**src/rtl/microseq_pkg.sv**
```systemverilog
// Shared encodings for the microsequencer control block: op codes, Am2909 source selects,
// microword field offsets and the decoded control bundle.
package microseq_pkg;

    localparam int ADDR_W   = 12;
    localparam int UW_W     = 56;
    localparam int NCOND    = 16;

    localparam int OP_LSB   = 0;
    localparam int CSEL_LSB = 4;
    localparam int CPOL_BIT = 8;
    localparam int BR_LSB   = 9;
    localparam int CTRL_LSB = 21;

    typedef enum logic [3:0] {
        OP_JZ   = 4'd0,  OP_CJS  = 4'd1,  OP_JMAP = 4'd2,  OP_CJP  = 4'd3,
        OP_PUSH = 4'd4,  OP_JSRP = 4'd5,  OP_CJV  = 4'd6,  OP_JRP  = 4'd7,
        OP_RFCT = 4'd8,  OP_RPCT = 4'd9,  OP_CRTN = 4'd10, OP_CJPP = 4'd11,
        OP_LDCT = 4'd12, OP_LOOP = 4'd13, OP_CONT = 4'd14, OP_TWB  = 4'd15
    } op_e;

    localparam logic [1:0] SEL_PC  = 2'b00;
    localparam logic [1:0] SEL_AR  = 2'b01;
    localparam logic [1:0] SEL_STK = 2'b10;
    localparam logic [1:0] SEL_D   = 2'b11;

    typedef enum logic [1:0] {
        DIN_BRANCH = 2'd0,
        DIN_MAP    = 2'd1,
        DIN_VEC    = 2'd2
    } din_src_e;

    typedef struct packed {
        logic [1:0] s;
        logic       zero_n;
        logic       cin;
        logic       re_n;
        logic       fe_n;
        logic       pup;
    } seq_ctl_t;

endpackage

```
**src/rtl/microseq_decode.sv**
```systemverilog
// Next-address op decode into Am2909 select/stack/register controls and counter actions.
// Latency: combinational. Backpressure: none; stall gating is applied by the parent.
module microseq_decode
    import microseq_pkg::*;
(
    input  op_e      op,
    input  logic     test,
    input  logic     cnt_zero,
    output seq_ctl_t ctl,
    output din_src_e din_src,
    output logic     cnt_load,
    output logic     cnt_dec
);

    always_comb begin
        ctl      = '{s: SEL_PC, zero_n: 1'b1, cin: 1'b1, re_n: 1'b1, fe_n: 1'b1, pup: 1'b0};
        din_src  = DIN_BRANCH;
        cnt_load = 1'b0;
        cnt_dec  = 1'b0;
        case (op)
            OP_JZ:   ctl.zero_n = 1'b0;
            OP_CJS:  if (test) begin ctl.fe_n = 1'b0; ctl.pup = 1'b1; ctl.s = SEL_D; end
            OP_JMAP: begin ctl.s = SEL_D; din_src = DIN_MAP; end
            OP_CJP:  if (test) ctl.s = SEL_D;
            OP_PUSH: begin ctl.fe_n = 1'b0; ctl.pup = 1'b1; cnt_load = test; end
            OP_JSRP: begin
                ctl.fe_n = 1'b0;
                ctl.pup  = 1'b1;
                ctl.s    = test ? SEL_D : SEL_AR;
            end
            OP_CJV:  begin din_src = DIN_VEC; if (test) ctl.s = SEL_D; end
            OP_JRP:  ctl.s = test ? SEL_D : SEL_AR;
            // Repeat-from-file: spin on the stack top without popping until the count expires.
            OP_RFCT: if (!cnt_zero) begin ctl.s = SEL_STK; cnt_dec = 1'b1; end
                     else ctl.fe_n = 1'b0;
            OP_RPCT: if (!cnt_zero) begin ctl.s = SEL_D; cnt_dec = 1'b1; end
            OP_CRTN: if (test) begin ctl.fe_n = 1'b0; ctl.s = SEL_STK; end
            OP_CJPP: if (test) begin ctl.fe_n = 1'b0; ctl.s = SEL_D; end
            OP_LDCT: begin ctl.re_n = 1'b0; cnt_load = 1'b1; end
            OP_LOOP: if (test) ctl.fe_n = 1'b0;
                     else ctl.s = SEL_STK;
            OP_CONT: ;
            OP_TWB:  if (test) ctl.fe_n = 1'b0;
                     else if (!cnt_zero) begin ctl.s = SEL_STK; cnt_dec = 1'b1; end
                     else begin ctl.fe_n = 1'b0; ctl.s = SEL_D; end
            default: ;
        endcase
    end

endmodule

```
**src/rtl/microseq_control.sv**
```systemverilog
// Microword pipeline register, loop counter and stall gating driving three cascaded Am2909s.
// Latency: one clock from uword_in to decoded controls. Backpressure: mem_busy holds pipe/cnt.
module microseq_control
    import microseq_pkg::*;
#(
    parameter int ADDR_W = microseq_pkg::ADDR_W,
    parameter int UW_W   = microseq_pkg::UW_W,
    parameter int NCOND  = microseq_pkg::NCOND
) (
    input  logic                 clock,
    input  logic                 reset,
    input  logic [UW_W-1:0]      uword_in,
    input  logic [NCOND-1:0]     cond_in,
    input  logic [ADDR_W-1:0]    map_addr,
    input  logic [ADDR_W-1:0]    vec_addr,
    input  logic                 mem_busy,
    output logic [1:0]           seq_s,
    output logic                 seq_zero_n,
    output logic                 seq_cin,
    output logic                 seq_re_n,
    output logic                 seq_fe_n,
    output logic                 seq_pup,
    output logic [ADDR_W-1:0]    seq_din,
    output logic [UW_W-22:0]     uw_ctrl,
    output logic                 uw_valid
);

    logic [UW_W-1:0]   pipe;
    logic [ADDR_W-1:0] cnt;
    logic              valid;

    logic [ADDR_W-1:0] branch;
    logic [3:0]        cond_sel;
    logic [NCOND-1:0]  cond_eff;
    logic              test;
    logic              stall;

    seq_ctl_t          ctl;
    din_src_e          din_src;
    logic              cnt_load;
    logic              cnt_dec;

    assign branch   = pipe[BR_LSB +: ADDR_W];
    assign cond_sel = pipe[CSEL_LSB +: 4];
    assign cond_eff = {cond_in[NCOND-1:1], 1'b1};
    assign test     = cond_eff[cond_sel] ^ pipe[CPOL_BIT];
    assign stall    = mem_busy & ~reset;

    microseq_decode u_decode (
        .op       (op_e'(pipe[OP_LSB +: 4])),
        .test     (test),
        .cnt_zero (cnt == '0),
        .ctl      (ctl),
        .din_src  (din_src),
        .cnt_load (cnt_load),
        .cnt_dec  (cnt_dec)
    );

    always_ff @(posedge clock) begin
        if (reset) begin
            pipe  <= '0;
            cnt   <= '0;
            valid <= 1'b0;
        end else if (!mem_busy) begin
            pipe  <= uword_in;
            valid <= 1'b1;
            if (cnt_load)
                cnt <= branch;
            else if (cnt_dec)
                cnt <= cnt - ADDR_W'(1);
        end
    end

    always_comb begin
        case (din_src)
            DIN_MAP: seq_din = map_addr;
            DIN_VEC: seq_din = vec_addr;
            default: seq_din = branch;
        endcase
    end

    // A stalled sequencer re-presents its PC with no increment and no stack/AR side effects.
    assign seq_s      = stall ? SEL_PC : ctl.s;
    assign seq_cin    = stall ? 1'b0   : ctl.cin;
    assign seq_zero_n = stall ? 1'b1   : ctl.zero_n;
    assign seq_re_n   = stall ? 1'b1   : ctl.re_n;
    assign seq_fe_n   = stall ? 1'b1   : ctl.fe_n;
    assign seq_pup    = stall ? 1'b0   : ctl.pup;

    assign uw_ctrl    = pipe[UW_W-1:CTRL_LSB];
    assign uw_valid   = valid & ~stall;

endmodule

```
**config.mk**
```make
export PLATFORM = asap7
export DESIGN_NAME = microseq_control
export DESIGN_NICKNAME = d
export VERILOG_FILES = /design/src/rtl/microseq_pkg.sv /design/src/rtl/microseq_decode.sv /design/src/rtl/microseq_control.sv
export SDC_FILE = /design/constraint.sdc
export NUM_CORES = 1
export LEC_CHECK = 0
export ABC_CLOCK_PERIOD_IN_PS = 920
export BUFFER_PORTS_ARGS = -buffer_cell BUFx2_ASAP7_75t_R
export CORE_MARGIN = 1
export CORE_UTILIZATION = 25
export CORNER = TC
export CTS_CLUSTER_SIZE = 28
export DETAILED_ROUTE_END_ITERATION = 8
export PLACE_DENSITY = 0.56
export SYNTH_ARGS = -nofsm -noshare
export SYNTH_HDL_FRONTEND = slang
export SYNTH_SLANG_ARGS = --single-unit
```
**constraint.sdc**
```tcl
# times in ps, capacitances in fF
create_clock -name clock -period 920 [get_ports clock]
set_input_delay 138 -clock clock [delete_from_list [all_inputs] [get_ports clock]]
set_output_delay 138 -clock clock [all_outputs]
set_load 1 [all_outputs]
```
==> results.md, run 1 <==
Run status:
- The run finished with clean final reports.

Placement:
- The port buffer count is 152.
- The placed wire-length estimate is 1040 um.
- The number of placed instances, taps included, is 715.
- Before CTS, the worst setup slack after placement is 358 ps.
- The weighted congestion at the end of routability-driven global placement is 0.535.

Yosys:
- The netlist area before placement is 61.3 um2.
- In the synthesized netlist the dominant register cell turns out to be DFFHQNx1_ASAP7_75t_R.
- The instance count of the mapped netlist is 517.
- DFFHQNx1_ASAP7_75t_R takes more of the synthesized area than any other cell.
- The share of the Yosys chip area taken by registers is 0.328.
- The synthesized design contains 69 register bits.
- The number of distinct library cells after synthesis is 34.
- Counting instances in the post-synthesis netlist gives the leading cell types as OA211x2_ASAP7_75t_R, DFFHQNx1_ASAP7_75t_R, INVx1_ASAP7_75t_R.
- Of all flip-flops after synthesis, the portion carrying an async set or reset was 0.
- The post-synthesis net count is 616.
- The area share of the largest cell type after synthesis is 0.328.
- The average instance in the mapped netlist occupies 0.119 um2.
- Sorting the synthesized cells by area gives the leading types as DFFHQNx1_ASAP7_75t_R, OA211x2_ASAP7_75t_R, BUFx2_ASAP7_75t_R.
- For this run, the number of Yosys warnings is 1.
- Yosys instantiated no cell more often than OA211x2_ASAP7_75t_R.

Floorplanning:
- The die footprint is 312 um2.
- The number of top-level design ports is 154.
- The die width is 17.7 um.
- The starting utilization of the core area is 0.255.
- In this run the standard cell core region covers 240 um2.
- The number of rows created at floorplan is 57.
- The y dimension of the die is 17.7 um.

Power:
- The total leakage power is 60.5 nW.
- The combinational cell fraction of total power is 0.298.
- The switching power share of the total is 0.295.
- Of the total power, registers draw 0.393.
- Of the total power, the clock network draws 0.309.
- In this run the power density over the cells is 3570 nW/um2.
- The internal power of the cells totals 0.183 mW.
- The sum of internal, switching and leakage power is 0.259 mW.
- The switching power is 0.0765 mW.
- The peak supply drop is 0.869 mV.

Layout:
- The footprint of the multi-input gates is 32.6 um2.
- The number of nets in the layout is 711.
- The post-synthesis to final-layout area growth is 18.6%.
- The repair_antennas step left the layout with diodes totalling 0.
- The non-filler instance count after layout is 731.
- The total area of sequential cells is 20.1 um2.
- In the final layout, the share of cells above drive strength 1 is 0.533.
- The number of inserted filler cells in the final layout is 1,180.

CTS:
- The clock insertion delay at the later pin of the skew report is 65 ps.
- In this run the clock root is driven by a BUFx4_ASAP7_75t_R.
- Post-CTS timing repair inserted 0 buffers for setup.
- The number of levels in the clock H-tree is 3.
- For this design, the sink count on the clock tree is 69.
- TritonCTS built the clock tree.
- The number of clock buffers added by TritonCTS is 9.
- For this design, the CTS-stage hold fixing added 0 buffers.
- Counting along the longest clock path gives a buffer depth of 2.
- After clock tree synthesis, the clock-pin slew on the worst setup and hold paths is 23 ps.
- The post-cts sizing count is 0.

Timing:
- At the pin with the least slew margin, the transition time is 207 ps.
- The final setup violation count is 0.
- The worst pin sits at a relative slew slack of 0.354.
- On the final layout, the worst hold slack is 55.3 ps.
- Based on the critical path, the design can be clocked at up to 1.67 GHz.
- The clock tree skew after final layout is 4.84 ps.
- The final count of pins violating max slew is 0.
- Setup repair after global routing left no endpoint under its margin.
- The least setup slack across all paths after layout is 320 ps.
- The number of hold violations in the final report was 0.
- The final clock period utilization by the worst path is 0.653.
- After layout, the minimum clock period comes to 600 ps.
- The aggregate negative setup slack is 0 ps.

Worst hold path:
- The hold path startpoint is valid.
- The min-delay analysis places its worst path in the category flip-flop to flip-flop.

Detailed routing:
- Dividing the detail-routed wire length by the instance count gives 1.96 um.
- After detailed routing, the total wire length is 1440 um.
- The length of routed M4 wiring is 120 um.
- Summing over every cut layer, the via total after detailed routing is 4,792.
- After detailed routing, the number of vias per cell comes to 6.56.
- The violation count after the first detailed-route iteration is 102.
- The detailed router put a total of 540 um of wire on M2.
- The remaining design rule violation count is 0.
- The number of nets still failing antenna checks after routing is 0.
- The length of the first detailed-routing pass in iterations is 3.
- Detailed routing placed a total of 669 um of wire on M3.

Worst setup path:
- STA puts the critical path data required time at 782 ps.
- The launch point of the worst reg-to-reg path is pipe[4].
- The slack of the worst reg-to-reg path is 446 ps.
- Of all nets on the critical path, the largest fanout is 13.
- Tracing the worst setup path back leads to its startpoint at pipe[4].
- The launching element type of the critical path is a flip-flop.
- The worst endpoint data arrival time is 462 ps.
- The capturing element type of the critical path is a primary output.
- The path type of the worst setup path is flip-flop to primary output.

GRT:
- The via count of the first global-routing pass is 4,652.
- The total global routing overflow is 0.
- The global-route wire length before repair is 2210 um.
- The overall track demand over capacity in global routing is 0.0555.
- Entering global routing, the biggest net connects 68 pins.

Run:
- Across the run, the number of max-cap violations was 0.
==> registers in the layout, summed over array words and instances (netlist names) <==
| signal | cells |
|---|---|
| cnt | 12 |
| pipe | 56 |
| valid | 1 |
==> final timing paths <==
| kind | cells after the start | endpoint |
|---|---|---|
| hold / removal | 1 | valid |
| setup / recovery | 9 | seq_fe_n |
| setup reg to reg | 8 | cnt[1] |
| hold reg to reg | 1 | valid |
==> power groups by stage <==
stage / Sequential, mW / Combinational [mW] / Clock [mW]
floorplan: 0.104 / 0.0644 / 0
global placement: 0.105 / 0.0775 / 0
detailed placement: 0.105 / 0.0775 / 0
CTS: 0.102 / 0.0777 / 0.0817
global route: 0.102 / 0.0814 / 0.0849
finish: 0.102 / 0.0773 / 0.0800
==> critical path, cell delays in order, from the launching register on <==
cell	delay [ps]
DFFHQNx1_ASAP7_75t_R	98
INVx1_ASAP7_75t_R	51
NOR2x1_ASAP7_75t_R	22
OA33x2_ASAP7_75t_R	46
AO21x1_ASAP7_75t_R	39
AND2x2_ASAP7_75t_R	33
OR5x1_ASAP7_75t_R	50
NAND2x1_ASAP7_75t_R	13
AO221x1_ASAP7_75t_R	26
BUFx2_ASAP7_75t_R	20
==> routing by layer <==
layer,part of all wire,vias up,track usage
M6,0,0,0
M7,0,-,0
M4,0.084,116,0.0260
M2,0.38,2494,0.114
M3,0.47,259,0.108
M1,-,1923,-
M5,0.072,0,0.0241
==> cell families (layout without fill, tap and decap cells) <==
kind of cell,Yosys count,after routing,share of synthesized area
adder cells (fa/ha/maj),1,1,0.00214
AND/OR/NAND/NOR,157,157,0.237
XOR/XNOR,1,1,0.00262
flip-flops,69,69,0.328
buffers and inverters,140,240,0.141
AO/OA/AOI/OAI,149,149,0.289
==> placed cells by master, fill, tap and decap left out, types with 9 or more instances in the layout <==
| master | instances |
|---|---|
| NAND2x1_ASAP7_75t_R | 37 |
| AO21x1_ASAP7_75t_R | 20 |
| OA211x2_ASAP7_75t_R | 72 |
| INVx1_ASAP7_75t_R | 66 |
| BUFx2_ASAP7_75t_R | 152 |
| OAI21x1_ASAP7_75t_R | 9 |
| AND3x1_ASAP7_75t_R | 12 |
| AOI21x1_ASAP7_75t_R | 17 |
| DFFHQNx1_ASAP7_75t_R | 69 |
| AO32x1_ASAP7_75t_R | 11 |
| NOR2x1_ASAP7_75t_R | 22 |
| AND2x2_ASAP7_75t_R | 13 |
| OR2x2_ASAP7_75t_R | 52 |
| BUFx4_ASAP7_75t_R | 9 |
==> stage by stage <==
step           utilization  cell area, um2
2_1_floorplan            -            61.3
3_3_place_gp         0.293            70.5
3_5_place_dp         0.293            70.5
4_1_cts              0.303            72.7
5_1_grt              0.303            72.7
6_report             0.303            72.7
==> layout make-up <==
cell class / count / share of cell area
clock inverter: 2 / 0.00261
sequential: 69 / 0.277
multi-input combinational: 308 / 0.448
tap: 114 / 0.0457
clock buffer: 14 / 0.0287
inverter: 68 / 0.0413
timing repair buffer: 156 / 0.157
Note: power is estimated with default switching activity, not from simulation.
==> inputs of run 2 (changes only) <==
--- a/config.mk
+++ b/config.mk
@@ -5,14 +5,14 @@
 export SDC_FILE = /design/constraint.sdc
 export NUM_CORES = 1
 export LEC_CHECK = 0
-export ABC_CLOCK_PERIOD_IN_PS = 920
+export ABC_CLOCK_PERIOD_IN_PS = 510
 export BUFFER_PORTS_ARGS = -buffer_cell BUFx2_ASAP7_75t_R
 export CORE_MARGIN = 1
 export CORE_UTILIZATION = 25
 export CORNER = TC
 export CTS_CLUSTER_SIZE = 28
 export DETAILED_ROUTE_END_ITERATION = 8
-export PLACE_DENSITY = 0.56
+export PLACE_DENSITY = 0.58
 export SYNTH_ARGS = -nofsm -noshare
 export SYNTH_HDL_FRONTEND = slang
 export SYNTH_SLANG_ARGS = --single-unit
==> constraint.sdc (replaced) <==
# times in ps, capacitances in fF
create_clock -name clock -period 510 [get_ports clock]
set_input_delay 76.5 -clock clock [delete_from_list [all_inputs] [get_ports clock]]
set_output_delay 76.5 -clock clock [all_outputs]
set_load 1 [all_outputs]
==> results.md, run 2 (synthesized netlist as in run 1, its figures left out) <==
GRT:
- The global-route wire length before repair is 2220 um (+0.59%).
- The via count of the first global-routing pass was 4,691 (+0.84%).
- The overall track demand over capacity in global routing is 0.0563 (+0.000765).
- The maximum number of pins on one net before global-route repair is 70 (+2.9%).
- The total global routing overflow is 0 (unchanged).

Floorplanning:
- The y dimension of the die is 17.7 um (unchanged).
- The number of rows created at floorplan is 57 (unchanged).
- The die width came to 17.7 um (unchanged).
- The floorplan core area is 240 um2 (unchanged).
- The die footprint is 312 um2 (unchanged).
- The number of top-level design ports is 154 (unchanged).
- The starting utilization of the core area is 0.255 (unchanged).

Worst setup path:
- The largest stage delay on the critical path came to 52 ps (-45 ps).
- In this run the worst setup path begins at pipe[4].
- The startpoint identified for the worst register-to-register timing path is pipe[4].
- The data required time at the worst endpoint is 434 ps (-349 ps).
- The path type of the worst setup path is flip-flop to primary output.
- In this design, the critical path's most frequently occurring cell is NAND2x1_ASAP7_75t_R.
- Walking the worst path, the cells encountered are BUFx3 -> NAND2x1 -> OA211x2 -> OA33x2 -> AO21x2 -> AND2x2 -> OR5x1 -> NAND2x1 -> AO221x1 -> BUFx2.
- On the critical path, the stage with the largest delay is an instance of DFFHQNx1_ASAP7_75t_R.
- The worst setup path is captured at a primary output.
- The critical path buffer and inverter count is 2 (unchanged).
- The critical path's top delay family is compound AO/OA/AOI/OAI gates.
- The worst endpoint data arrival time is 415 ps (-48 ps).
- The worst setup path is launched from a flip-flop.
- The critical-path maximum fanout is 13 (unchanged).

Timing:
- The final setup violation count came to 0 (unchanged).
- The relative max-transition margin came to 0.543 (+0.189).
- The aggregate negative setup slack is 0 ps (unchanged).
- The worst path needs 491 ps of the cycle, external delays included.
- Setup repair after global routing left no endpoint under its margin.
- The final clock period utilization by the worst path is 0.963.
- The worst-margin pin slew is 146 ps (-60.5 ps).
- For this run, the top clock speed supported by timing is 2.04 GHz.
- The number of hold violations in the final report came to 0 (unchanged).
- The clock tree skew after final layout was 4.01 ps (-0.828 ps).
- The final count of pins violating max slew is 0 (unchanged).

CTS:
- The CTS tree is built.
- The root buffer selected by CTS is BUFx4_ASAP7_75t_R.
- The clock insertion delay at the later pin of the skew report is 64 ps (about the same).
- The number of levels in the clock H-tree is 3 (unchanged).
- The maximum number of buffers from clock root to sink is 2 (unchanged).
- The number of clock sinks came to 69 (unchanged).
- The number of buffers created by CTS is 9 (unchanged).
- The total of hold buffers inserted after clock tree synthesis is 0 (unchanged).
- The clock slew at the register clock pins of the worst setup and hold paths is 26 ps (+2 ps).

Layout:
- The post-synthesis to final-layout area growth is 18.5% (about the same).
- The final core area utilization is 0.303 (about the same).
- The count of inserted antenna diode cells is 0 (unchanged).
- The number of nets in the layout is 716 (+0.70%).
- The library cell used most frequently in the layout, excluding fill and tap cells, is BUFx2_ASAP7_75t_R.
- The number of flip-flops in the largest register is 56 (unchanged).
- The register with the most flip-flops is pipe.
- The largest registers in the layout are pipe x56, cnt x12, valid x1.
- In the layout the commonest cells are BUFx2_ASAP7_75t_R, OA211x2_ASAP7_75t_R, DFFHQNx1_ASAP7_75t_R.
- The ratio of cells with drive above 1 in the final layout is 0.540 (+0.00697).
- The number of inserted filler cells in the final layout is 1,189 (+0.76%).

Worst hold path:
- In this run the most critical hold path is launched from uword_in[14].
- The min-delay analysis places its worst path in the category input pin to flip-flop.

Run:
- The number of max-cap violations is 0 (unchanged).

Detailed routing:
- The routed via count divided by cell count came to 6.51 (-0.62%).
- The number of nets still failing antenna checks after routing is 0 (unchanged).
- The total via count in the routed design is 4,795 (+0.063%).
- The violation count after the first detailed-route iteration is 132 (+29%).
- The length of the first detailed-routing pass in iterations is 4 (+1).
- The remaining design rule violation count is 0 (unchanged).
- The routed wire length was 1450 um (+1.0%).
- The routed length per placed instance was 1.97 um (+0.36%).

Power:
- The power per standard cell area was 6020 nW/um2 (+69%).
- The peak supply drop is 1.73 mV (+99%).
- The total leakage power is 60.4 nW (-0.15%).

Placement:
- The placed wire-length estimate is 1070 um (+2.5%).
- The weighted congestion at the end of routability-driven global placement is 0.545 (+2.0%).
- The port buffer count is 152 (unchanged).

Run status:
- The run finished with clean final reports.
-- run 2: path summary, 6_finish.rpt --
path	to	slack (ps)	cells after the start
max	seq_fe_n	19	10
min	pipe[14]	41	2
max reg2reg	cnt[5]	90	10
min reg2reg	valid	55	1
-- run 2: layout make-up --
type,instances,area [um2],area share
Clock buffer,12,1.36,0.0187
Clock inverter,4,0.350,0.00481
Inverter,68,3.02,0.0415
Multi-Input combinational cell,308,32.6,0.448
Sequential cell,69,20.1,0.277
Tap cell,114,3.32,0.0457
Timing Repair Buffer,161,11.9,0.164
-- run 2: metal layers --
metal  GRT usage  vias to the layer above  routed length, um
M3         0.107                      257                667
M7             0                        -                  0
M4        0.0287                      111                125
M5        0.0229                        0                 95
M1             -                     1933                  -
M6             0                        0                  0
M2         0.118                     2494                562
-- run 2: where the power goes --
group          total [mW]  internal (mW)  leakage [nW]  switching [mW]
Combinational       0.142         0.0763          42.7          0.0656
Clock               0.113         0.0510          2.06          0.0619
Sequential          0.183          0.173          15.6          0.0101
-- run 2: per-stage QoR --
stage | worst slack [ps] | total power [mW] | hold WS (ps) | instances | area [um2]
final | 18.9 | 0.438 | 40.5 | 736 | 72.7
after global routing | 0.246 | 0.454 | 35.5 | 736 | 72.7
after CTS | 6.73 | 0.442 | 37.8 | 736 | 72.7
after detailed placement | 65.2 | 0.331 | 55.1 | 719 | 70.9
after global placement | 65.3 | 0.331 | 54.8 | 719 | 70.9
after floorplan | 104 | 0.304 | 53.2 | 517 | 61.3
-- run 2: timing repair --
item,in CTS,in global routing
gates resized for setup,0,2
endpoints found under the setup margin,1,1
setup buffers,1,0
